**src/rtl/hand_datapath.sv**
```systemverilog
// Holds the player and dealer cards for one baccarat round and derives the
// hand scores, card counts and a sticky load-protocol error flag.
module hand_datapath #(
  parameter int RANK_W = 4
) (
  input  logic              slow_clock,
  input  logic              resetb,
  input  logic [RANK_W-1:0] new_card,
  input  logic              load_pcard1,
  input  logic              load_pcard2,
  input  logic              load_pcard3,
  input  logic              load_dcard1,
  input  logic              load_dcard2,
  input  logic              load_dcard3,
  output logic [3:0]        pcard3,
  output logic [3:0]        pscore,
  output logic [3:0]        dscore,
  output logic [1:0]        pcount,
  output logic [1:0]        dcount,
  output logic              load_error
);

  // Slot order: 0..2 are player cards 1..3, 3..5 are dealer cards 1..3.
  logic [RANK_W-1:0] slot [6];
  logic [5:0]        valid;
  logic [5:0]        loads;
  logic [5:0]        prereq;
  logic              any_load;
  logic              multi_load;
  logic              bad_card;
  logic              occupied;
  logic              order_err;
  logic              load_bad;
  logic [4:0]        psum;
  logic [4:0]        dsum;

  function automatic logic [3:0] card_value(input logic [RANK_W-1:0] rank);
    card_value = (rank >= RANK_W'(1) && rank <= RANK_W'(9)) ? 4'(rank) : 4'd0;
  endfunction

  function automatic logic [3:0] mod10(input logic [4:0] sum);
    if (sum >= 5'd20)
      mod10 = 4'(sum - 5'd20);
    else if (sum >= 5'd10)
      mod10 = 4'(sum - 5'd10);
    else
      mod10 = sum[3:0];
  endfunction

  assign loads = {load_dcard3, load_dcard2, load_dcard1,
                  load_pcard3, load_pcard2, load_pcard1};

  // A card 2 or 3 may only go in once the previous card of that hand is present.
  assign prereq     = {valid[4], valid[3], 1'b1, valid[1], valid[0], 1'b1};
  assign any_load   = |loads;
  assign multi_load = |(loads & (loads - 6'd1));
  assign bad_card   = (new_card == '0) || (new_card > RANK_W'(13));
  assign occupied   = |(loads & valid);
  assign order_err  = |(loads & ~prereq);
  assign load_bad   = any_load && (multi_load || bad_card || occupied || order_err);

  always_ff @(posedge slow_clock or posedge resetb) begin
    if (resetb) begin
      for (int i = 0; i < 6; i++) slot[i] <= '0;
      valid      <= '0;
      load_error <= 1'b0;
    end else if (any_load) begin
      if (load_bad) begin
        load_error <= 1'b1;
      end else begin
        for (int i = 0; i < 6; i++)
          if (loads[i]) slot[i] <= new_card;
        valid <= valid | loads;
      end
    end
  end

  assign psum = 5'(card_value(slot[0])) + 5'(card_value(slot[1])) + 5'(card_value(slot[2]));
  assign dsum = 5'(card_value(slot[3])) + 5'(card_value(slot[4])) + 5'(card_value(slot[5]));

  assign pscore = mod10(psum);
  assign dscore = mod10(dsum);
  assign pcard3 = card_value(slot[2]);
  assign pcount = 2'(valid[0]) + 2'(valid[1]) + 2'(valid[2]);
  assign dcount = 2'(valid[3]) + 2'(valid[4]) + 2'(valid[5]);

endmodule
```
**config.mk**
```make
export PLATFORM = ihp-sg13g2
export DESIGN_NAME = hand_datapath
export DESIGN_NICKNAME = d
export VERILOG_FILES = /design/src/rtl/hand_datapath.sv
export SDC_FILE = /design/constraint.sdc
export NUM_CORES = 1
export LEC_CHECK = 0
export ABC_AREA = 1
export CORE_MARGIN = 25
export CORE_UTILIZATION = 40
export DETAILED_ROUTE_END_ITERATION = 8
export DONT_BUFFER_PORTS = 1
export GPL_TIMING_DRIVEN = 0
export SLEW_MARGIN = 10
export SYNTH_ARGS = -nofsm -noshare
export SYNTH_HDL_FRONTEND = slang
export SYNTH_SLANG_ARGS = --single-unit
export TNS_END_PERCENT = 10
```
**constraint.sdc**
```tcl
create_clock -name slow_clock -period 1.3 [get_ports slow_clock]
set_input_delay 0.13 -clock slow_clock [delete_from_list [all_inputs] [get_ports slow_clock]]
set_output_delay 0.13 -clock slow_clock [all_outputs]
set_load 0.01 [all_outputs]
```
==> results of run 1 <==
[worst max-delay path, stage by stage (launching register included)]
cell and delay [ns]:
dfrbpq_2 0.21, inv_4 0.04, o21ai_1 0.18, nand2_2 0.10, a21oi_2 0.11, nor2b_2 0.06
xnor2_1 0.11, nand2_1 0.06, nand3_1 0.13, nand2_2 0.06, nand3_1 0.10, nand2_2 0.06
[registers in the layout, summed over array words and instances, names as in the netlist]
register and cells:
load_error 1, valid 6, slot 24
[kinds of logic (layout without fill, tap and decap cells)]
family / count (synthesis) / in the layout / share of synthesized area (%)
AND/OR/NAND/NOR: 169 / 169 / 36.2
AO/OA/AOI/OAI: 52 / 52 / 12.4
buffers and inverters: 52 / 109 / 7.65
flip-flops: 31 / 31 / 38.6
XOR/XNOR: 14 / 14 / 5.16
[Yosys cell counts (all sizes together)]
cell      n  area [µm²]
nand2   112         918
inv      52         301
o21ai    35         318
dfrbpq   31        1520
nand3    19         172
nor2     17         134
a21oi    14         132
xnor2    10         145
nor3      6        54.4
nand2b    5        45.4
nor2b     4        43.5
xor2      4        58.1
and2      3        27.2
nor4      2        21.8
a21o      1        12.7
a221oi    1        14.5
a22oi     1        10.8
or2       1        9.07
[worst min-delay path by stage]
stage          slack [ns]       end   startpoint
2_1_floorplan        0.27   slot[0]      slot[0]
3_3_place_gp         0.28   slot[1]      slot[1]
3_5_place_dp         0.25  slot[18]  load_pcard2
4_1_cts              0.03  slot[21]  load_pcard1
5_1_grt              0.02   slot[6]  load_dcard2
6_report             0.04  slot[18]  load_pcard2
[metrics by stage]
stage | setup TNS (ns) | utilization [%] | setup WS, ns | total power [W]
after floorplan | 0 | - | 0.0519 | 0.00152
after global placement | -0.299 | 42.3 | -0.0825 | 0.00156
after detailed placement | -0.600 | 43.2 | -0.146 | 0.00157
after CTS | -1.59 | 47.8 | -0.242 | 0.00207
after global routing | -2.66 | 49.6 | -0.417 | 0.00217
final | -1.61 | 49.6 | -0.251 | 0.00208
[what timing repair did]
item / 4_1_cts / 5_1_grt
pin swaps: 20 / 17
gates resized for setup: 39 / 20
setup buffers: 24 / 12
endpoints found under the setup margin: 30 / 34
[final cells by class]
type | count | share of cell area (%)
clock buffer | 9 | 2.83
clock inverter | 1 | 0.118
inverter | 52 | 6.88
multi-input combinational | 235 | 48.5
sequential | 31 | 33.5
timing repair buffer | 47 | 8.10
[power by group]
part | internal [W] | switching (W)
clock network | 0.000255 | 0.000209
logic | 0.000117 | 0.000172
registers | 0.00131 | 0.0000206
total | 0.00168 | 0.000402
[layer usage]
layer,track usage (%),vias up,share of wire [%]
Metal1,-,1140,-
Metal2,10.8,907,53
Metal3,7.34,23,46
Metal4,0,0,1.1
Metal5,0,-,0
==> flow_metrics.py, run 1 <==
metrics = {
    "placement": {
        "portBuffers": 0,
        "gp_congestion": 0.490,
        "placed_area_mm2": 0.00402,
        "placed_cells": 329,
        "hpwl_um": 5490,
    },
    "run_status": {
        "violations": "negative setup slack",
        "status": "complete, but fails checks",
    },
    "sta": {
        "worst_slack_ns": -0.251,
        "tightest_slew_ns": 0.228,
        "maxSlewHeadroom_pct": 90.9,
        "drv_fanout": 0,
        "fin_crit_sh_pct": 119,
        "min_period_ns": 1.55,
        "final.setup_skew_ns": 0.00649,
        "rsz0062_at_grt": "true",
        "whs_ns": 0.0352,
        "hold_violations": 0,
        "slew_violations": 0,
        "setup_viol": 7,
        "max_freq_ghz": 0.645,
    },
    "drt": {
        "postRouteWirelength_um": 7040,
        "post_drt_wl_per_cell_um": 18.8,
        "drc": 0,
        "route.metal3.wl_um": 3220,
        "dr.pass1.iters": 4,
        "via_count": 2070,
        "wl_metal2_um": 3750,
        "dr_wl_metal4_um": 77,
        "vias_per_cell": 5.52,
        "drtAntennaViolNets": 0,
        "drtIter0Drc": 154,
    },
    "layout": {
        "nFillCells": 572,
        "most-common-layout-cells": "nand2_1, inv_1, nand2_2",
        "stdcell_count": 375,
        "regArea_mm2": 0.00155,
        "design_area_mm2": 0.00461,
        "synthToLayoutAreaGrowth_pct": 17.1,
        "nets": 388,
        "drive_gt1_share_pct": 27.2,
        "multi_input_area_mm2": 0.00224,
        "antenna_cells": 0,
        "layout_commonest_cell": "nand2_1",
    },
    "cts": {
        "htreeDepth": 3,
        "clk_pin_slew_ns": 0.04,
        "holdBufCountCts": 0,
        "cts_buffers": 9,
        "cts_tree": "built",
        "cts_buffer_depth": 2,
        "cts_sinks": 31,
        "clock_latency_ns": 0.21,
        "clk_root_buffer_cell": "buf_4",
    },
    "yosys": {
        "ys_seq_area_share_pct": 38.6,
        "synth_nets": 330,
        "syn-cell-area_mm2": 0.00394,
        "synth_cell_types": 24,
        "syn_inst": 318,
        "synth-seq-cells": 31,
        "avgSynthCellArea_um2": 12.4,
        "ys_warn_count": 1,
    },
    "setup_path": {
        "criticalPathCategory": "register to output port",
        "reg2reg_from": "valid[2]",
        "worstPathMaxFanout": 4,
        "reg2reg_depth": 9,
        "crit_end": "dscore[1]",
        "reg2reg_slack_ns": 0.08,
        "critPathLaunchType": "register",
        "r2r-end": "slot[9]",
        "cp.required_ns": 1.17,
        "crit_arrival_ns": 1.42,
        "cp-startpoint": "slot[11]",
        "end_kind": "output port",
    },
    "die": {
        "io-pin-count": 29,
        "die_area_mm2": 0.0223,
        "start_util_pct": 42.3,
        "core-area_mm2": 0.00930,
        "taps": 0,
        "dieWidth_um": 149,
        "row_count": 25,
        "die-height_um": 149,
    },
    "flow_run": {
        "maxCapViolCount": 0,
    },
    "pwr": {
        "power_leakage_nw": 313,
        "vdd_ir_drop_max_mv": 10.8,
        "power_density_mw_per_mm2": 451,
    },
    "hold_path": {
        "holdPathStages": 2,
        "hp-class": "input port to register",
    },
    "global_routing": {
        "grt_antenna_before_repair": 0,
        "gr-total-overflow": 0,
        "grt_max_degree": 9,
        "grt_pass1_vias": 2038,
        "grt_pass1_wl_um": 11400,
        "groute.usage.overall_pct": 4.44,
    },
}
Note: power is estimated with default switching activity, not from simulation.
==> run 2: changes to the inputs <==
--- a/config.mk
+++ b/config.mk
@@ -8,9 +8,12 @@
 export ABC_AREA = 1
 export CORE_MARGIN = 25
 export CORE_UTILIZATION = 40
+export CTS_BUF_LIST = sg13g2_buf_2
+export CTS_CLUSTER_SIZE = 5
 export DETAILED_ROUTE_END_ITERATION = 8
 export DONT_BUFFER_PORTS = 1
 export GPL_TIMING_DRIVEN = 0
+export PLACE_DENSITY = 0.64
 export SLEW_MARGIN = 10
 export SYNTH_ARGS = -nofsm -noshare
 export SYNTH_HDL_FRONTEND = slang
==> run 2 against run 1 <==
The run still ends with negative setup slack unresolved. Count of clock-buffer cells in the layout did not move. First-iteration DRC count shrank 22%. Combinational power rose by 3%. Routed wire length increased by 4.6%. Critical path type unchanged. Largest power group unchanged.
==> flow_metrics.py, run 2 (synthesis results as in run 1) <==
metrics = {
    "run_status": {
        "status": "complete, but fails checks",
        "violations": "negative setup slack",
    },
    "flow_run": {
        "maxCapViolCount": 0,
    },
    "setup_path": {
        "cp.required_ns": 1.17,
        "r2r-end": "slot[22]",
        "critical_path.slowest_cell": "dfrbpq_2",
        "worstPathMaxFanout": 4,
        "criticalPathCategory": "register to output port",
        "end_kind": "output port",
        "reg2reg_depth": 9,
        "path_buf_inv": 2,
        "critPathLaunchType": "register",
        "reg2reg_slack_ns": 0.09,
        "cp_cell_sequence": "inv_4 > nand2_2 > xnor2_1 > xnor2_1 > nor2b_2 > nand2_2 > nand3_1 > buf_1 > nand3_1 > nand2_2 > nand3_1 > nand2_2",
        "reg2reg_from": "valid[2]",
        "cpPeakStageDelay_ns": 0.22,
        "crit_arrival_ns": 1.46,
        "crit_top_cell": "nand2_2",
        "cp_top_family": "simple AND/OR/NAND/NOR gates",
    },
    "cts": {
        "clock_latency_ns": 0.22,
        "clk_pin_slew_ns": 0.05,
        "cts_tree": "built",
        "cts_buffer_depth": 2,
        "cts_buffers": 9,
        "clk_root_buffer_cell": "buf_2",
        "cts_sinks": 31,
        "htreeDepth": 3,
    },
    "placement": {
        "gp_congestion": 0.501,
        "hpwl_um": 5540,
        "placed_cells": 329,
        "portBuffers": 0,
        "pre_cts_ws_ns": -0.115,
    },
    "sta": {
        "fin_crit_sh_pct": 122,
        "tightest_slew_ns": 0.223,
        "whs_ns": 0.0367,
        "drv_fanout": 0,
        "worst_slack_ns": -0.285,
        "hold_violations": 0,
        "min_period_ns": 1.59,
        "maxSlewHeadroom_pct": 91.1,
        "setup_viol": 7,
        "final.setup_skew_ns": 0.00815,
        "max_freq_ghz": 0.631,
        "slew_violations": 0,
        "rsz0062_at_grt": "true",
    },
    "hold_path": {
        "hold_start": "load_dcard3",
        "min_to": "slot[3]",
        "holdPathStages": 2,
        "hp-class": "input port to register",
    },
    "layout": {
        "layout_commonest_cell": "nand2_1",
        "nFillCells": 592,
        "nets": 394,
        "most-common-layout-cells": "nand2_1, nand2_2, inv_1",
        "antenna_cells": 0,
        "drive_gt1_share_pct": 27.3,
        "top_regs": "slot x24, valid x6, load_error x1",
        "synthToLayoutAreaGrowth_pct": 18.4,
        "top_register": "slot",
        "largest_reg_flops": 24,
        "stdcell_count": 381,
    },
    "die": {
        "io-pin-count": 29,
        "start_util_pct": 42.3,
        "taps": 0,
        "row_count": 25,
        "die_area_mm2": 0.0223,
        "die-height_um": 149,
        "core-area_mm2": 0.00930,
        "dieWidth_um": 149,
    },
    "drt": {
        "via_count": 2078,
        "wl_metal2_um": 3800,
        "dr.pass1.iters": 4,
        "post_drt_wl_per_cell_um": 19.3,
        "dr_wl_metal4_um": 151,
        "drc": 0,
        "route.metal3.wl_um": 3410,
        "postRouteWirelength_um": 7370,
        "drtIter0Drc": 120,
        "drtAntennaViolNets": 0,
        "vias_per_cell": 5.45,
    },
    "pwr": {
        "finalPower_w": 0.00196,
        "vdd_ir_drop_max_mv": 15.4,
        "power_leakage_nw": 304,
        "power_density_mw_per_mm2": 420,
    },
    "global_routing": {
        "grt_max_degree": 9,
        "groute.usage.overall_pct": 4.49,
        "grt_pass1_vias": 2012,
        "grt_antenna_before_repair": 0,
        "gr-total-overflow": 0,
        "grt_pass1_wl_um": 11300,
    },
}
run 2: worst max-delay path by stage:
stage | start | endpoint | slack, ns | cells after the start
3_3_place_gp | slot[6] | dscore[1] | -0.08 | 12
3_5_place_dp | slot[6] | dscore[1] | -0.11 | 12
2_1_floorplan | slot[15] | pscore[1] | 0.05 | 13
5_1_grt | slot[14] | pscore[1] | -0.47 | 14
4_1_cts | slot[6] | dscore[3] | -0.29 | 12
6_report | slot[15] | pscore[1] | -0.29 | 12
run 2: per-stage QoR:
stage	cell area [µm²]	util (%)	setup TNS, ns
CTS	4410	47.4	-1.91
global route	4660	50.1	-3.00
finish	4660	50.1	-1.87
detailed placement	4020	43.2	-0.874
global placement	3940	42.3	-0.335
floorplan	3940	-	0
run 2: final cells by class:
type	count	area, µm²	area share, %
Inverter	52	316	6.77
Timing Repair Buffer	53	459	9.84
Clock inverter	1	5.44	0.117
Sequential cell	31	1540	33.0
Clock buffer	9	81.6	1.75
Multi-Input combinational cell	235	2260	48.5
run 2: report_power, final:
group | total (W) | switching (W) | internal (W)
Sequential | 0.00132 | 0.0000210 | 0.00130
Combinational | 0.000298 | 0.000175 | 0.000122
Clock | 0.000337 | 0.000199 | 0.000138
run 2: timing repair:
| action | in CTS | in global routing |
|---|---|---|
| setup buffers | 25 | 13 |
| setup endpoints to repair | 30 | 37 |
| hold buffers | 1 | 4 |
| pin swaps | 21 | 26 |
| gates cloned | 0 | 0 |
| hold endpoints to repair | 1 | 4 |
| resized for setup | 33 | 26 |
run 2: per-layer routing:
layer   part of all wire (%)  global-route usage (%)  vias up
Metal3                    46                    7.61       29
Metal5                     0                       0        -
Metal2                    52                    10.7      902
Metal1                     -                       -     1147
Metal4                   2.0                       0        0
==> run 3: changes to the inputs <==
--- a/config.mk
+++ b/config.mk
@@ -18,4 +18,4 @@
 export SYNTH_ARGS = -nofsm -noshare
 export SYNTH_HDL_FRONTEND = slang
 export SYNTH_SLANG_ARGS = --single-unit
-export TNS_END_PERCENT = 10
+export TNS_END_PERCENT = 50
==> constraint.sdc (replaced) <==
create_clock -name slow_clock -period 1.3 [get_ports slow_clock]
set_input_delay 0.13 -clock slow_clock [delete_from_list [all_inputs] [get_ports slow_clock]]
set_output_delay 0.13 -clock slow_clock [all_outputs]
set_load 0.05 [all_outputs]
==> run 3 against run 2 <==
The flow still finishes with violations (negative setup slack). Clock power increased by 29%. Via count increased by 0.67%. Setup slack got worse by 0.35 ns. Critical path depth unchanged. Register-to-register slack got worse by 0.09 ns. Global-route usage increased by 0.11 points. Flip-flop and latch count unchanged. Critical path type unchanged. Largest cell class unchanged. Highest routed layer unchanged.
==> flow_metrics.py, run 3 (synthesis results as in run 1) <==
metrics = {
    "sta": {
        "setup_viol": 9,
        "final.setup_skew_ns": 0.00986,
        "maxSlewHeadroom_pct": 77.7,
        "min_period_ns": 1.93,
        "rsz0062_at_grt": "true",
        "max_freq_ghz": 0.517,
        "worst_slack_ns": -0.635,
        "hold_violations": 0,
        "tightest_slew_ns": 0.559,
        "fin_crit_sh_pct": 149,
        "slew_violations": 0,
        "drv_fanout": 0,
    },
    "cts": {
        "htreeDepth": 3,
        "cts_tree": "built",
        "cts_buffers": 9,
        "clk_pin_slew_ns": 0.06,
        "clk_root_buffer_cell": "buf_2",
        "clock_latency_ns": 0.24,
        "cts_buffer_depth": 2,
        "cts_sinks": 31,
    },
    "placement": {
        "placed_cells": 329,
        "gp_congestion": 0.498,
        "pre_cts_ws_ns": -0.399,
        "portBuffers": 0,
        "placed_area_mm2": 0.00404,
        "hpwl_um": 5390,
    },
    "setup_path": {
        "criticalPathCategory": "register to output port",
        "critPathLaunchType": "register",
        "end_kind": "output port",
        "worstPathMaxFanout": 4,
        "cp.required_ns": 1.17,
        "crit_arrival_ns": 1.80,
        "reg2reg_depth": 12,
    },
    "pwr": {
        "vdd_ir_drop_max_mv": 8.55,
        "p_comb_share_pct": 16.4,
        "power.share.sequential_pct": 62.9,
        "internal-power_w": 0.00162,
        "pwr-share-clk_pct": 20.7,
        "finalPower_w": 0.00210,
        "power_density_mw_per_mm2": 443,
        "p_sw_share_pct": 22.6,
        "p_sw_w": 0.000475,
        "power_leakage_nw": 303,
    },
    "layout": {
        "drive_gt1_share_pct": 27.5,
        "nets": 393,
        "antenna_cells": 0,
        "nFillCells": 575,
        "design_area_mm2": 0.00474,
        "synthToLayoutAreaGrowth_pct": 20.3,
        "finish.utilization_pct": 50.9,
        "largest_reg_flops": 24,
        "multi_input_area_mm2": 0.00224,
        "regArea_mm2": 0.00154,
        "stdcell_count": 385,
        "top_regs": "slot x24, valid x6, load_error x1",
        "most-common-layout-cells": "nand2_1, inv_1, nand2_2",
        "layout_commonest_cell": "nand2_1",
        "top_register": "slot",
    },
    "run_status": {
        "violations": "negative setup slack",
        "status": "complete, but fails checks",
    },
    "hold_path": {
        "holdPathStages": 3,
        "hp-class": "input port to register",
    },
    "global_routing": {
        "grt_antenna_before_repair": 0,
        "grt_max_degree": 9,
        "gr-total-overflow": 0,
        "groute.usage.overall_pct": 4.60,
        "grt_pass1_vias": 2054,
        "grt_pass1_wl_um": 11600,
    },
    "die": {
        "taps": 0,
        "start_util_pct": 42.3,
        "dieWidth_um": 149,
        "die_area_mm2": 0.0223,
        "die-height_um": 149,
        "core-area_mm2": 0.00930,
        "io-pin-count": 29,
        "row_count": 25,
    },
    "drt": {
        "wl_metal2_um": 4060,
        "dr.pass1.iters": 4,
        "vias_per_cell": 5.43,
        "post_drt_wl_per_cell_um": 19.4,
        "drtAntennaViolNets": 0,
        "drc": 0,
        "drtIter0Drc": 136,
        "dr_wl_metal4_um": 128,
        "top_layer": "Metal4",
        "via_count": 2092,
        "route.metal3.wl_um": 3290,
        "postRouteWirelength_um": 7480,
    },
    "flow_run": {
        "maxCapViolCount": 0,
    },
}
-- run 3: per-stage QoR --
stage	TNS (ns)	hold WS [ns]
after floorplan	-0.713	0.268
after global placement	-1.45	0.280
after detailed placement	-2.41	0.251
after CTS	-2.94	0.00000609
after global routing	-5.11	0.0364
final	-3.01	0.0422
-- run 3: final timing paths --
check | slack [ns] | end | start
setup / recovery | -0.63 | pscore[3] | slot[14]
hold / removal | 0.04 | slot[21] | load_pcard1
setup reg to reg | 0 | slot[19] | valid[1]
hold reg to reg | 0.30 | slot[0] | slot[0]
max in group asynchronous | 0.87 | valid[5] | resetb
min in group asynchronous | 0.35 | slot[23] | resetb
-- run 3: worst max-delay path: stages, from the launching register on --
cell and delay (ns):
dfrbpq_2 0.21, inv_2 0.03, nor2_2 0.24, nand2_1 0.10, nand3_1 0.08, nand3_1 0.11
nand2_2 0.07, nand2_2 0.07, nand2_2 0.04, nand2_2 0.07, nand2_2 0.06, nand3_1 0.10
a22oi_1 0.39
-- run 3: per-layer routing --
metal   track usage (%)  up-vias
Metal1                -     1151
Metal2             11.4      916
Metal3             7.43       25
Metal4                0        0
Metal5                0        -
-- run 3: power groups by stage --
stage | registers, W | logic (W) | clock network, W
2_1_floorplan | 0.00133 | 0.000257 | 0
3_3_place_gp | 0.00133 | 0.000291 | 0
3_5_place_dp | 0.00133 | 0.000300 | 0
4_1_cts | 0.00132 | 0.000331 | 0.000446
5_1_grt | 0.00132 | 0.000380 | 0.000500
6_report | 0.00132 | 0.000344 | 0.000436
-- run 3: area by class of cell --
| class | instances | area share, % |
|---|---|---|
| multi-input cells | 235 | 47.3 |
| flip-flops and latches | 31 | 32.6 |
| repair buffers | 52 | 10.5 |
| inverters | 52 | 6.82 |
| clock buffers | 14 | 2.68 |
| clock inverters | 1 | 0.115 |
-- run 3: what timing repair did --
| action | CTS | global route |
|---|---|---|
| resized for setup | 28 | 29 |
| endpoints found under the hold margin | 2 | 1 |
| cloned | 0 | 0 |
| setup buffers | 20 | 18 |
| hold buffers | 2 | 1 |
| endpoints found under the setup margin | 35 | 38 |
| pin swaps | 18 | 22 |
